### src/rtl/sensor_cond_if.sv
// Sample bus into the conditioner and the classified result bus out of it.
interface sensor_cond_if #(
  parameter int DATA_W = 8
);
  logic [DATA_W-1:0] nivel;
  logic              nivel_valid;
  logic              aviso;
  logic              alarma;
  logic [1:0]        estado_sens;
  logic [DATA_W-1:0] nivel_pico;

  modport master (
    output nivel, nivel_valid,
    input  aviso, alarma, estado_sens, nivel_pico
  );

  modport slave (
    input  nivel, nivel_valid,
    output aviso, alarma, estado_sens, nivel_pico
  );
endinterface

### src/rtl/sensor_cond.sv
// Input conditioning ahead of the alarm/ventilation controller:
// switch/contact debounce, thresholded level classifier with hysteresis
// and persistence, and a peak-hold of the level for display.
//
// state  | meaning
// NORMAL | level below warning band
// AVISO  | level in warning band
// ALARMA | level in alarm band
module sensor_cond #(
  parameter int DATA_W    = 8,
  parameter int TH_AVISO  = 100,
  parameter int TH_ALARMA = 180,
  parameter int HYST      = 10,
  parameter int PERSIST   = 3,
  parameter int DB_CYCLES = 16
) (
  input  logic         clk,
  input  logic         reset,
  input  logic         en_raw,
  input  logic         vent_raw,
  output logic         EN,
  output logic         vent,
  sensor_cond_if.slave bus
);

  typedef enum logic [1:0] {
    NORMAL = 2'b00,
    AVISO  = 2'b01,
    ALARMA = 2'b10
  } cls_e;

  localparam int DBW = $clog2(DB_CYCLES + 1);
  localparam int PW  = $clog2(PERSIST + 1);
  localparam logic [DBW:0]    DB_LIM  = (DBW + 1)'(DB_CYCLES);
  localparam logic [PW:0]     P_LIM   = (PW + 1)'(PERSIST);
  localparam logic [DATA_W:0] TH_AL   = (DATA_W + 1)'(TH_ALARMA);
  localparam logic [DATA_W:0] TH_AL_H = (DATA_W + 1)'(TH_ALARMA - HYST);
  localparam logic [DATA_W:0] TH_AV   = (DATA_W + 1)'(TH_AVISO);
  localparam logic [DATA_W:0] TH_AV_H = (DATA_W + 1)'(TH_AVISO - HYST);

  // bit 0 = enable switch, bit 1 = ventilation contact
  logic [1:0]     sync1_q, sync1_d;
  logic [1:0]     sync2_q, sync2_d;
  logic [1:0]     db_q, db_d;
  logic [DBW-1:0] dbcnt_q [2];
  logic [DBW-1:0] dbcnt_d [2];
  logic [DBW:0]   db_inc  [2];

  cls_e           state_q, state_d;
  cls_e           pend_q, pend_d;
  logic [PW-1:0]  pcnt_q, pcnt_d;
  logic [PW:0]    pinc;
  cls_e           cls;
  logic [DATA_W:0] nivel_x;

  logic [DATA_W-1:0] pico_q, pico_d;
  logic              en_rise;

  // Synchronize both raw inputs and restart the stability count on any bounce.
  always_comb begin
    sync1_d = {vent_raw, en_raw};
    sync2_d = sync1_q;
    db_d    = db_q;
    for (int i = 0; i < 2; i++) begin
      dbcnt_d[i] = '0;
      db_inc[i]  = {1'b0, dbcnt_q[i]} + (DBW + 1)'(1);
      if (sync2_q[i] != db_q[i]) begin
        if (db_inc[i] == DB_LIM) begin
          db_d[i] = sync2_q[i];
        end else begin
          dbcnt_d[i] = db_inc[i][DBW-1:0];
        end
      end
    end
  end

  // Debounce registers.
  always_ff @(posedge clk or negedge reset) begin
    if (!reset) begin
      sync1_q    <= '0;
      sync2_q    <= '0;
      db_q       <= '0;
      dbcnt_q[0] <= '0;
      dbcnt_q[1] <= '0;
    end else begin
      sync1_q    <= sync1_d;
      sync2_q    <= sync2_d;
      db_q       <= db_d;
      dbcnt_q[0] <= dbcnt_d[0];
      dbcnt_q[1] <= dbcnt_d[1];
    end
  end

  // Classify the sample, then require PERSIST consecutive agreeing samples to move.
  always_comb begin
    nivel_x = {1'b0, bus.nivel};
    cls     = NORMAL;
    if (nivel_x >= TH_AL || (state_q == ALARMA && nivel_x >= TH_AL_H)) begin
      cls = ALARMA;
    end else if (nivel_x >= TH_AV || (state_q != NORMAL && nivel_x >= TH_AV_H)) begin
      cls = AVISO;
    end
    state_d = state_q;
    pend_d  = pend_q;
    pcnt_d  = pcnt_q;
    pinc    = '0;
    if (bus.nivel_valid) begin
      if (cls == state_q) begin
        pcnt_d = '0;
      end else begin
        if (cls == pend_q) begin
          pinc = {1'b0, pcnt_q} + (PW + 1)'(1);
        end else begin
          pend_d = cls;
          pinc   = (PW + 1)'(1);
        end
        if (pinc == P_LIM) begin
          state_d = cls;
          pcnt_d  = '0;
        end else begin
          pcnt_d = pinc[PW-1:0];
        end
      end
    end
  end

  // Classifier state register.
  always_ff @(posedge clk or negedge reset) begin
    if (!reset) begin
      state_q <= NORMAL;
      pend_q  <= NORMAL;
      pcnt_q  <= '0;
    end else begin
      state_q <= state_d;
      pend_q  <= pend_d;
      pcnt_q  <= pcnt_d;
    end
  end

  // Peak hold; a fresh enable clears it and wins over a coincident sample.
  always_comb begin
    en_rise = db_d[0] & ~db_q[0];
    pico_d  = pico_q;
    if (en_rise) begin
      pico_d = '0;
    end else if (bus.nivel_valid && bus.nivel > pico_q) begin
      pico_d = bus.nivel;
    end
  end

  // Peak register.
  always_ff @(posedge clk or negedge reset) begin
    if (!reset) begin
      pico_q <= '0;
    end else begin
      pico_q <= pico_d;
    end
  end

  assign EN              = db_q[0];
  assign vent            = db_q[1];
  assign bus.aviso       = (state_q == AVISO);
  assign bus.alarma      = (state_q == ALARMA);
  assign bus.estado_sens = state_q;
  assign bus.nivel_pico  = pico_q;

endmodule

### src/flat_wrapper.sv
// flat-port wrapper written by rule: the top's interface ports become plain ports
module sensor_cond_flat 
#(
  parameter int DATA_W    = 8,
  parameter int TH_AVISO  = 100,
  parameter int TH_ALARMA = 180,
  parameter int HYST      = 10,
  parameter int PERSIST   = 3,
  parameter int DB_CYCLES = 16
)
  (clk, reset, en_raw, vent_raw, EN, vent, bus_nivel, bus_nivel_valid, bus_aviso, bus_alarma, bus_estado_sens, bus_nivel_pico);
  sensor_cond_if #(.DATA_W(DATA_W)) bus_i ();
  input  logic clk;
  input  logic reset;
  input  logic en_raw;
  input  logic vent_raw;
  output logic EN;
  output logic vent;
  input wire logic [$bits(bus_i.nivel)-1:0] bus_nivel;
  input wire logic [$bits(bus_i.nivel_valid)-1:0] bus_nivel_valid;
  output wire logic [$bits(bus_i.aviso)-1:0] bus_aviso;
  output wire logic [$bits(bus_i.alarma)-1:0] bus_alarma;
  output wire logic [$bits(bus_i.estado_sens)-1:0] bus_estado_sens;
  output wire logic [$bits(bus_i.nivel_pico)-1:0] bus_nivel_pico;
  assign bus_i.nivel = bus_nivel;
  assign bus_i.nivel_valid = bus_nivel_valid;
  assign bus_aviso = bus_i.aviso;
  assign bus_alarma = bus_i.alarma;
  assign bus_estado_sens = bus_i.estado_sens;
  assign bus_nivel_pico = bus_i.nivel_pico;
  sensor_cond #(.DATA_W(DATA_W), .TH_AVISO(TH_AVISO), .TH_ALARMA(TH_ALARMA), .HYST(HYST), .PERSIST(PERSIST), .DB_CYCLES(DB_CYCLES)) u_core (.clk(clk), .reset(reset), .en_raw(en_raw), .vent_raw(vent_raw), .EN(EN), .vent(vent), .bus(bus_i));
endmodule
### config.mk
export PLATFORM = ihp-sg13g2
export DESIGN_NAME = sensor_cond_flat
export DESIGN_NICKNAME = d
export VERILOG_FILES = /design/src/rtl/sensor_cond_if.sv /design/src/rtl/sensor_cond.sv /design/src/flat_wrapper.sv
export SDC_FILE = /design/constraint.sdc
export NUM_CORES = 1
export LEC_CHECK = 0
export BUFFER_PORTS_ARGS = -buffer_cell sg13g2_buf_4
export CAP_MARGIN = 20
export CORE_MARGIN = 25
export CORE_UTILIZATION = 50
export DETAILED_ROUTE_END_ITERATION = 16
export GPL_ROUTABILITY_DRIVEN = 0
export PLACE_DENSITY = 0.72
export SLEW_MARGIN = 20
export SYNTH_ARGS = -nofsm -noshare
export SYNTH_HDL_FRONTEND = slang
export SYNTH_SLANG_ARGS = --single-unit
### constraint.sdc
create_clock -name clk -period 1.49 [get_ports clk]
set_clock_uncertainty 0.05 [all_clocks]
set_input_delay 0.0745 -clock clk [delete_from_list [all_inputs] [get_ports clk]]
set_output_delay 0.0745 -clock clk [all_outputs]
set_load 0.1 [all_outputs]
==> impl_metrics.ini, run 1 <==
[detailed_routing]
wl_um = 5176
ant_nets = 0
avgRoutedWirePerCell_um = 23.96
drt_pass1_iterations = 4
via_per_inst = 5.880
first_iter_violations = 108
drc_errors = 0
vias = 1270

[synth]
synthTopCellsByArea = dfrbpq_1, mux2_1, nor2b_1, o21ai_1, nor2_1
syn-cell-area_um2 = 2743
synth_common_cells = dfrbpq_1, nor2b_1, nor2_1
synth.net_count = 165
syn_inst = 152
synth_most_common_cell = dfrbpq_1
ys_seq_elements = 30
synth_top_area_frac = 0.5357
avgSynthCellArea_um2 = 18.05
yosysUniqueCellTypes = 23
ys_seq_area_frac = 0.5357
synth_top_cell_by_area = dfrbpq_1
yosysWarnings = 1
synth_ff_type = dfrbpq_1

[place]
place_ws_ns = -0.02495
numPortBuffers = 26
hpwlAfterDp_um = 3847
placed_cell_area_um2 = 3177

[power_and_ir_drop]
switching_share = 0.3388
p_switching_w = 0.001080
clock_power_share = 0.149
powerDensity_nw_per_um2 = 903.9
p_int_w = 0.002108
vdd_drop_max_uv = 6453
p_total_w = 0.003188
power_frac_seq = 0.467
p_leak_nw = 136.6
p_comb_frac = 0.383

[critical_path]
worstPathArrival_ns = 1.49
r2r-start = u_core.bus.estado_sens[0]$_DFFE_PN0P_
end_kind = flip-flop
critPathMaxFanout = 5
reg2reg_to = u_core.pend_q[0]$_DFFE_PN0P_
crit_type = flip-flop to flip-flop
start_kind = flip-flop
reg2reg_depth = 8
reg2reg_slack_ns = 0.06
critical_path_required_ns = 1.55

[timing]
min_period_over_period = 0.9629
drv_fanout = 0
slew_headroom = 0.9132
hold_viol_final = 0
tns_ns = 0
fin_hold_ws_ns = 0.03130
worstMarginPinSlew_ns = 0.2177
finalSetupViolCount = 0
fmaxAchievable_ghz = 0.6970
final_max_slew_viol_count = 0
worst_slack_ns = 0.05521
fin_crit_ns = 1.435

[cells_and_area]
drive_gt1_frac = 0.2546
seqCellArea_um2 = 1488
multi_input_area_um2 = 1214
nets = 224
fill_cells = 244
fin_area_um2 = 3527
syn2layout_area_growth_pct = 28.57
antenna_cells = 0

[grt]
grt_use_total = 0.04820
grt_max_degree = 9
grt_antenna_before_repair = 0
grt_pass1_vias = 1257
overflow = 0
grt_pass1_wl_um = 8193

[die]
io_pins = 27
rows = 19
initial_core_util = 0.5201
die_width_um = 124.1
core_area_um2 = 5274
dieArea_um2 = 15390
dieHeight_um = 124.1
num_tap_cells = 0

[clocking]
cts_made_buffers = 9
cts-root-buf = buf_4
cts.path.max_buffers = 2
htreeDepth = 3
cts.sinks = 30
cts.clk_slew.worst_paths_ns = 0.04
cts_tree = done
clock_latency_ns = 0.23

[hold_path]
hp-start = bus_nivel_valid
hold-path-cell-count = 3
hold_path.class = input pin to flip-flop
whs_endpoint = u_core.pcnt_q[0]$_DFFE_PN0P_

[outcome]
status = complete, no violations

[run]
drv_cap = 0
## per-layer routing
layer / global-route usage / vias up / routed length [um]
Metal1: - / 667 / -
Metal2: 0.1433 / 580 / 3177
Metal4: 0 / 0 / 81
Metal3: 0.05970 / 23 / 1917
Metal5: 0 / - / 0
## worst max path at each step
stage                                     startpoint                               endpoint  slack, ns  cells past startpoint
2_1_floorplan  u_core.bus.estado_sens[0]$_DFFE_PN0P_  u_core.bus.estado_sens[1]$_DFFE_PN0P_      -0.04                      7
6_report       u_core.bus.estado_sens[0]$_DFFE_PN0P_           u_core.pend_q[0]$_DFFE_PN0P_       0.06                      8
4_1_cts        u_core.bus.estado_sens[0]$_DFFE_PN0P_  u_core.bus.estado_sens[1]$_DFFE_PN0P_       0.01                      7
3_5_place_dp    u_core.bus.nivel_pico[0]$_DFFE_PN0P_   u_core.bus.nivel_pico[6]$_DFFE_PN0P_      -0.02                      7
5_1_grt        u_core.bus.estado_sens[1]$_DFFE_PN0P_           u_core.pend_q[0]$_DFFE_PN0P_     -0.005                      8
3_3_place_gp    u_core.bus.nivel_pico[0]$_DFFE_PN0P_   u_core.bus.nivel_pico[2]$_DFFE_PN0P_       0.05                      7
## through the flow
stage               utilization  std cells
floorplan                     -        152
finish                   0.6687        216
global placement         0.6023        183
CTS                      0.6450        202
global route             0.6687        216
detailed placement       0.6023        183
## area by class of cell
cell class,instances,area share
flip-flops and latches,30,0.4218
multi-input cells,110,0.3441
repair buffers,49,0.1667
clock buffers,14,0.04733
inverters,11,0.01698
clock inverters,2,0.003086
## registers in the layout, indices dropped and copies added (netlist names)
| register | flops |
|---|---|
| u_core.bus.estado_sens | 2 |
| u_core.sync1_q | 2 |
| u_core.db_q | 2 |
| u_core.dbcnt_q | 10 |
| u_core.sync2_q | 2 |
| u_core.pend_q | 2 |
| u_core.pcnt_q | 2 |
| u_core.bus.nivel_pico | 8 |
## worst max-delay path, cell delays in order, from the launching register on
cell and delay, ns:
dfrbpq_2 0.21, nand2b_1 0.11, a221oi_1 0.21, o21ai_1 0.16, buf_1 0.10, nand3_1 0.04, nand4_1 0.14, buf_2 0.14
mux2_2 0.15
## logic make-up after synthesis
kind of cell / synth area share
buf+inv: 0.02447
compound gates: 0.06943
xor+xnor: 0.06349
mux: 0.09458
flops: 0.5357
simple gates: 0.2123
## timing repair
action	CTS	global route
gates resized for setup	0	3
setup buffers	1	13
pin swaps	2	8
endpoints found under the setup margin	7	6
hold buffers	2	1
endpoints found under the hold margin	2	5
## power by group through the flow
stage	Clock, W	Sequential (W)	Combinational [W]
finish	0.000476	0.00149	0.00122
CTS	0.000483	0.00149	0.00118
global route	0.000517	0.00151	0.00129
global placement	0	0.00149	0.00113
floorplan	0	0.00189	0.000457
detailed placement	0	0.00150	0.00116
## cell usage in the layout (no fill, tap or decap), types with 4 or more instances in the layout
master	count
nand3_1	6
nand2_1	9
xnor2_1	6
nand4_1	5
buf_4	36
a221oi_1	4
nand2b_1	5
o21ai_1	12
nor2_1	14
xor2_1	6
dfrbpq_1	20
mux2_1	11
dfrbpq_2	10
inv_1	13
nor2b_1	16
buf_1	19
buf_2	5
(Power assumes the default switching activity.)
==> inputs of run 2 (changes only) <==
==> constraint.sdc (replaced) <==
create_clock -name clk -period 1.7 [get_ports clk]
set_clock_uncertainty 0.05 [all_clocks]
set_input_delay 0.085 -clock clk [delete_from_list [all_inputs] [get_ports clk]]
set_output_delay 0.085 -clock clk [all_outputs]
set_load 0.1 [all_outputs]
==> impl_metrics.ini, run 2 (same netlist as run 1, synthesis figures left out) <==
[cells_and_area]
largest-register = u_core.dbcnt_q
final_util = 0.6409
mostFrequentLayoutCell = buf_4
final_cell_mix = buf_4, dfrbpq_1, nor2b_1, nor2_1, inv_1
antenna_cells = 0
seqCellArea_um2 = 1473
syn2layout_area_growth_pct = 23.21
multi_input_area_um2 = 1207
nets = 210
fill_cells = 267
largest_reg_flops = 10
drive_gt1_frac = 0.1990

[die]
initial_core_util = 0.5201
rows = 19
core_area_um2 = 5274
die_width_um = 124.1
dieHeight_um = 124.1
io_pins = 27
dieArea_um2 = 15390
num_tap_cells = 0

[grt]
grt_use_total = 0.04892
grt_max_degree = 9
grt_pass1_vias = 1295
grt_antenna_before_repair = 0
overflow = 0
grt_pass1_wl_um = 8337

[hold_path]
hold_path.class = input pin to flip-flop

[timing]
finalSetupViolCount = 0
fmaxAchievable_ghz = 0.6355
fin_crit_ns = 1.574
hold_viol_final = 0
final_max_slew_viol_count = 0
min_period_over_period = 0.9256
tns_ns = 0
slew_headroom = 0.8094
rsz0062_at_grt = no
drv_fanout = 0
worstMarginPinSlew_ns = 0.4779

[power_and_ir_drop]
p_leak_nw = 140.9
vdd_drop_max_uv = 6898
powerDensity_nw_per_um2 = 798.0

[detailed_routing]
avgRoutedWirePerCell_um = 25.60
ant_nets = 0
wl_metal4_um = 47
wl_um = 5146
dr_wl_metal3_um = 2093
first_iter_violations = 76
top_layer = Metal4
drt_pass1_iterations = 4
metal2_length_um = 3005
via_per_inst = 6.035
vias = 1213
drc_errors = 0

[clocking]
cts_tree = done
clock_latency_ns = 0.22
cts.clk_slew.worst_paths_ns = 0.04
cts_made_buffers = 9
cts-root-buf = buf_4
cts.path.max_buffers = 2
htreeDepth = 3
cts.sinks = 30
cts-resized-gates = 0

[outcome]
status = complete, no violations

[place]
hpwlAfterDp_um = 4069
numPortBuffers = 26

[critical_path]
critical_path_required_ns = 1.74
start_kind = flip-flop
end_kind = flip-flop
crit_type = flip-flop to flip-flop
worstPathArrival_ns = 1.61
critPathMaxFanout = 8

[run]
drv_cap = 0
-- run 2: cell count changes in the layout (fill, tap and decap cells not counted), sizes merged --
cell	before	now
buf	60	45
-- run 2: path summary, 6_finish.rpt --
check	from	to	slack (ns)	cells past startpoint
worst max-delay path	u_core.bus.nivel_pico[0]$_DFFE_PN0P_	u_core.bus.nivel_pico[0]$_DFFE_PN0P_	0.13	7
worst min-delay path	bus_nivel_valid	u_core.pcnt_q[0]$_DFFE_PN0P_	0.05	3
worst max register to register	u_core.bus.nivel_pico[0]$_DFFE_PN0P_	u_core.bus.nivel_pico[0]$_DFFE_PN0P_	0.13	7
worst min register to register	u_core.sync1_q[1]$_DFF_PN0_	u_core.sync2_q[1]$_DFF_PN0_	0.15	0
max in group asynchronous	reset	u_core.bus.nivel_pico[3]$_DFFE_PN0P_	0.93	3
min in group asynchronous	reset	u_core.dbcnt_q[9]$_DFF_PN0_	0.37	2
-- run 2: repair_timing --
action,in CTS,in global routing
setup buffers,0,0
hold buffers,3,0
endpoints found under the setup margin,0,1
endpoints found under the hold margin,3,0
-- run 2: metrics by stage --
stage | hold WS [ns] | cell area (um^2) | power (W) | setup WS [ns] | instances
after floorplan | 0.06723 | 2747 | 0.002039 | 0.04295 | 152
after global placement | 0.1271 | 3161 | 0.002284 | 0.2509 | 183
after detailed placement | 0.1282 | 3161 | 0.002317 | 0.1472 | 183
after CTS | 0.04255 | 3380 | 0.002715 | 0.1233 | 201
after global routing | 0.04043 | 3380 | 0.002817 | 0.005411 | 201
final | 0.05307 | 3380 | 0.002698 | 0.1264 | 201
-- run 2: report_power, final --
| part | switching, W | internal [W] | total, W |
|---|---|---|---|
| Combinational | 0.000634 | 0.000382 | 0.00102 |
| Clock | 0.000169 | 0.000223 | 0.000392 |
| Sequential | 0.000112 | 0.00118 | 0.00129 |
| Total | 0.000915 | 0.00178 | 0.00270 |
-- run 2: critical path: stages, from the launching register on --
cell and delay, ns:
dfrbpq_1 0.21, nor2b_1 0.15, nor3_1 0.07, and4_1 0.10
o21ai_1 0.11, nand3_1 0.43, mux2_1 0.23, nor2b_1 0.10
-- run 2: layout make-up --
type,instances,area share
sequential,30,0.4359
timing repair buffer,35,0.1390
clock inverter,2,0.003221
inverter,11,0.01771
clock buffer,13,0.04724
multi-input combinational,110,0.3570
-- run 2: layer usage --
layer / vias up / GRT usage
Metal2: 558 / 0.1302
Metal3: 15 / 0.07228
Metal1: 640 / -
Metal5: - / 0
Metal4: 0 / 0
==> inputs of run 3 (changes only) <==
--- a/config.mk
+++ b/config.mk
@@ -11,7 +11,9 @@
 export CORE_UTILIZATION = 50
 export DETAILED_ROUTE_END_ITERATION = 16
 export GPL_ROUTABILITY_DRIVEN = 0
+export GPL_TIMING_DRIVEN = 0
 export PLACE_DENSITY = 0.72
+export RECOVER_POWER = 100
 export SLEW_MARGIN = 20
 export SYNTH_ARGS = -nofsm -noshare
 export SYNTH_HDL_FRONTEND = slang
==> impl_metrics.ini, run 3 (same netlist as run 1, synthesis figures left out) <==
[detailed_routing]
ant_nets = 0
dr_wl_metal3_um = 2006
first_iter_violations = 99
avgRoutedWirePerCell_um = 24.13
metal2_length_um = 2777
via_per_inst = 5.925
wl_um = 4826
vias = 1185
wl_metal4_um = 42
drt_pass1_iterations = 4
drc_errors = 0
top_layer = Metal4

[die]
die_width_um = 124.1
rows = 19
dieArea_um2 = 15390
dieHeight_um = 124.1
num_tap_cells = 0
initial_core_util = 0.5201
core_area_um2 = 5274
io_pins = 27

[cells_and_area]
nets = 209
syn2layout_area_growth_pct = 18.92
largest-register = u_core.dbcnt_q
antenna_cells = 0
fill_cells = 276
largest_reg_flops = 10
mostFrequentLayoutCell = dfrbpq_1
drive_gt1_frac = 0.1150
final_cell_mix = dfrbpq_1, buf_1, buf_4, nor2b_1, nor2_1

[timing]
drv_fanout = 0
fin_crit_ns = 1.554
rsz0062_at_grt = no
worstMarginPinSlew_ns = 0.7720
fmaxAchievable_ghz = 0.6437
min_period_over_period = 0.9138
tns_ns = 0
fin_hold_ws_ns = 0.04952
final_max_slew_viol_count = 0
hold_viol_final = 0
finalSetupViolCount = 0
slew_headroom = 0.6921
worst_slack_ns = 0.1465

[place]
numPortBuffers = 26
place_ws_ns = 0.1552
hpwlAfterDp_um = 3726

[clocking]
cts.sinks = 30
htreeDepth = 3
cts.clk_slew.worst_paths_ns = 0.03
cts.path.max_buffers = 2
cts_made_buffers = 9
cts_tree = done
cts-root-buf = buf_4
clock_latency_ns = 0.22

[power_and_ir_drop]
p_int_w = 0.001698
switching_share = 0.3467
p_switching_w = 0.0009013
powerDensity_nw_per_um2 = 796.9
power_frac_seq = 0.493
p_comb_frac = 0.354
vdd_drop_max_uv = 4120
p_leak_nw = 143.8
clock_power_share = 0.153

[critical_path]
reg2reg_slack_ns = 0.15
critical_path_required_ns = 1.74
end_kind = flip-flop
start_kind = flip-flop
crit_type = flip-flop to flip-flop
critPathMaxFanout = 7
worstPathArrival_ns = 1.60

[grt]
grt_use_total = 0.04645
overflow = 0
grt_pass1_vias = 1222
grt_max_degree = 9
grt_pass1_wl_um = 7977
grt_antenna_before_repair = 0

[outcome]
status = complete, no violations

[hold_path]
hold_path.class = input pin to flip-flop

[run]
drv_cap = 0
## run 3: cell types whose count changed in the layout (fill, tap and decap cells not counted), sizes merged
cell         before  now
buf              45   42
dlygate4sd2       0    3
dlygate4sd3       3    2
## run 3: repair_timing
action	4_1_cts	5_1_grt
endpoints found under the hold margin	2	0
gates resized for setup	0	0
hold buffers	2	0
setup buffers	0	0
## run 3: power groups by stage
| stage | Clock, W | Combinational [W] | Sequential [W] |
|---|---|---|---|
| final | 0.000397 | 0.000921 | 0.00128 |
| after detailed placement | 0 | 0.00101 | 0.00129 |
| after global routing | 0.000443 | 0.000985 | 0.00130 |
| after floorplan | 0 | 0.000404 | 0.00163 |
| after CTS | 0.000407 | 0.00101 | 0.00129 |
| after global placement | 0 | 0.000991 | 0.00129 |
## run 3: final cells by class
type                       instances  area, um^2  area share
clock buffer                      13       159.7     0.04894
buffer                             1       7.258    0.002225
sequential                        30        1473      0.4516
inverter                          11       59.88     0.01835
multi-input combinational        110        1207      0.3699
clock inverter                     2       10.89    0.003337
timing repair buffer              33       344.7      0.1057
## run 3: stage by stage
stage	utilization	instances	area [um^2]	power, W
after detailed placement	0.5992	183	3161	0.002300
after global placement	0.5924	178	3124	0.002277
after global routing	0.6185	200	3262	0.002730
final	0.6185	200	3262	0.002600
after CTS	0.6378	200	3364	0.002705
after floorplan	-	152	2747	0.002039
## run 3: routing by layer
metal	global-route usage	vias up
Metal5	0	-
Metal2	0.1237	534
Metal1	-	636
Metal4	0	0
Metal3	0.06862	15
## run 3: path summary, 6_finish.rpt
check                                                         to  cells after the start                                   from
setup / recovery           u_core.bus.estado_sens[0]$_DFFE_PN0P_                      7  u_core.bus.estado_sens[0]$_DFFE_PN0P_
min in group asynchronous           u_core.pend_q[1]$_DFFE_PN0P_                      2                                  reset
max in group asynchronous            u_core.sync2_q[0]$_DFF_PN0_                      4                                  reset
hold / removal                      u_core.pcnt_q[0]$_DFFE_PN0P_                      3                        bus_nivel_valid
setup reg to reg           u_core.bus.estado_sens[0]$_DFFE_PN0P_                      7  u_core.bus.estado_sens[0]$_DFFE_PN0P_
hold reg to reg                      u_core.sync2_q[0]$_DFF_PN0_                      0            u_core.sync1_q[0]$_DFF_PN0_
## run 3: critical path, cell delays in order (launching register included)
cell,delay [ns]
dfrbpq_2,0.22
nand2b_1,0.12
a221oi_1,0.20
o21ai_1,0.17
nand3_1,0.08
nand4_1,0.27
nand4_1,0.14
mux2_1,0.18
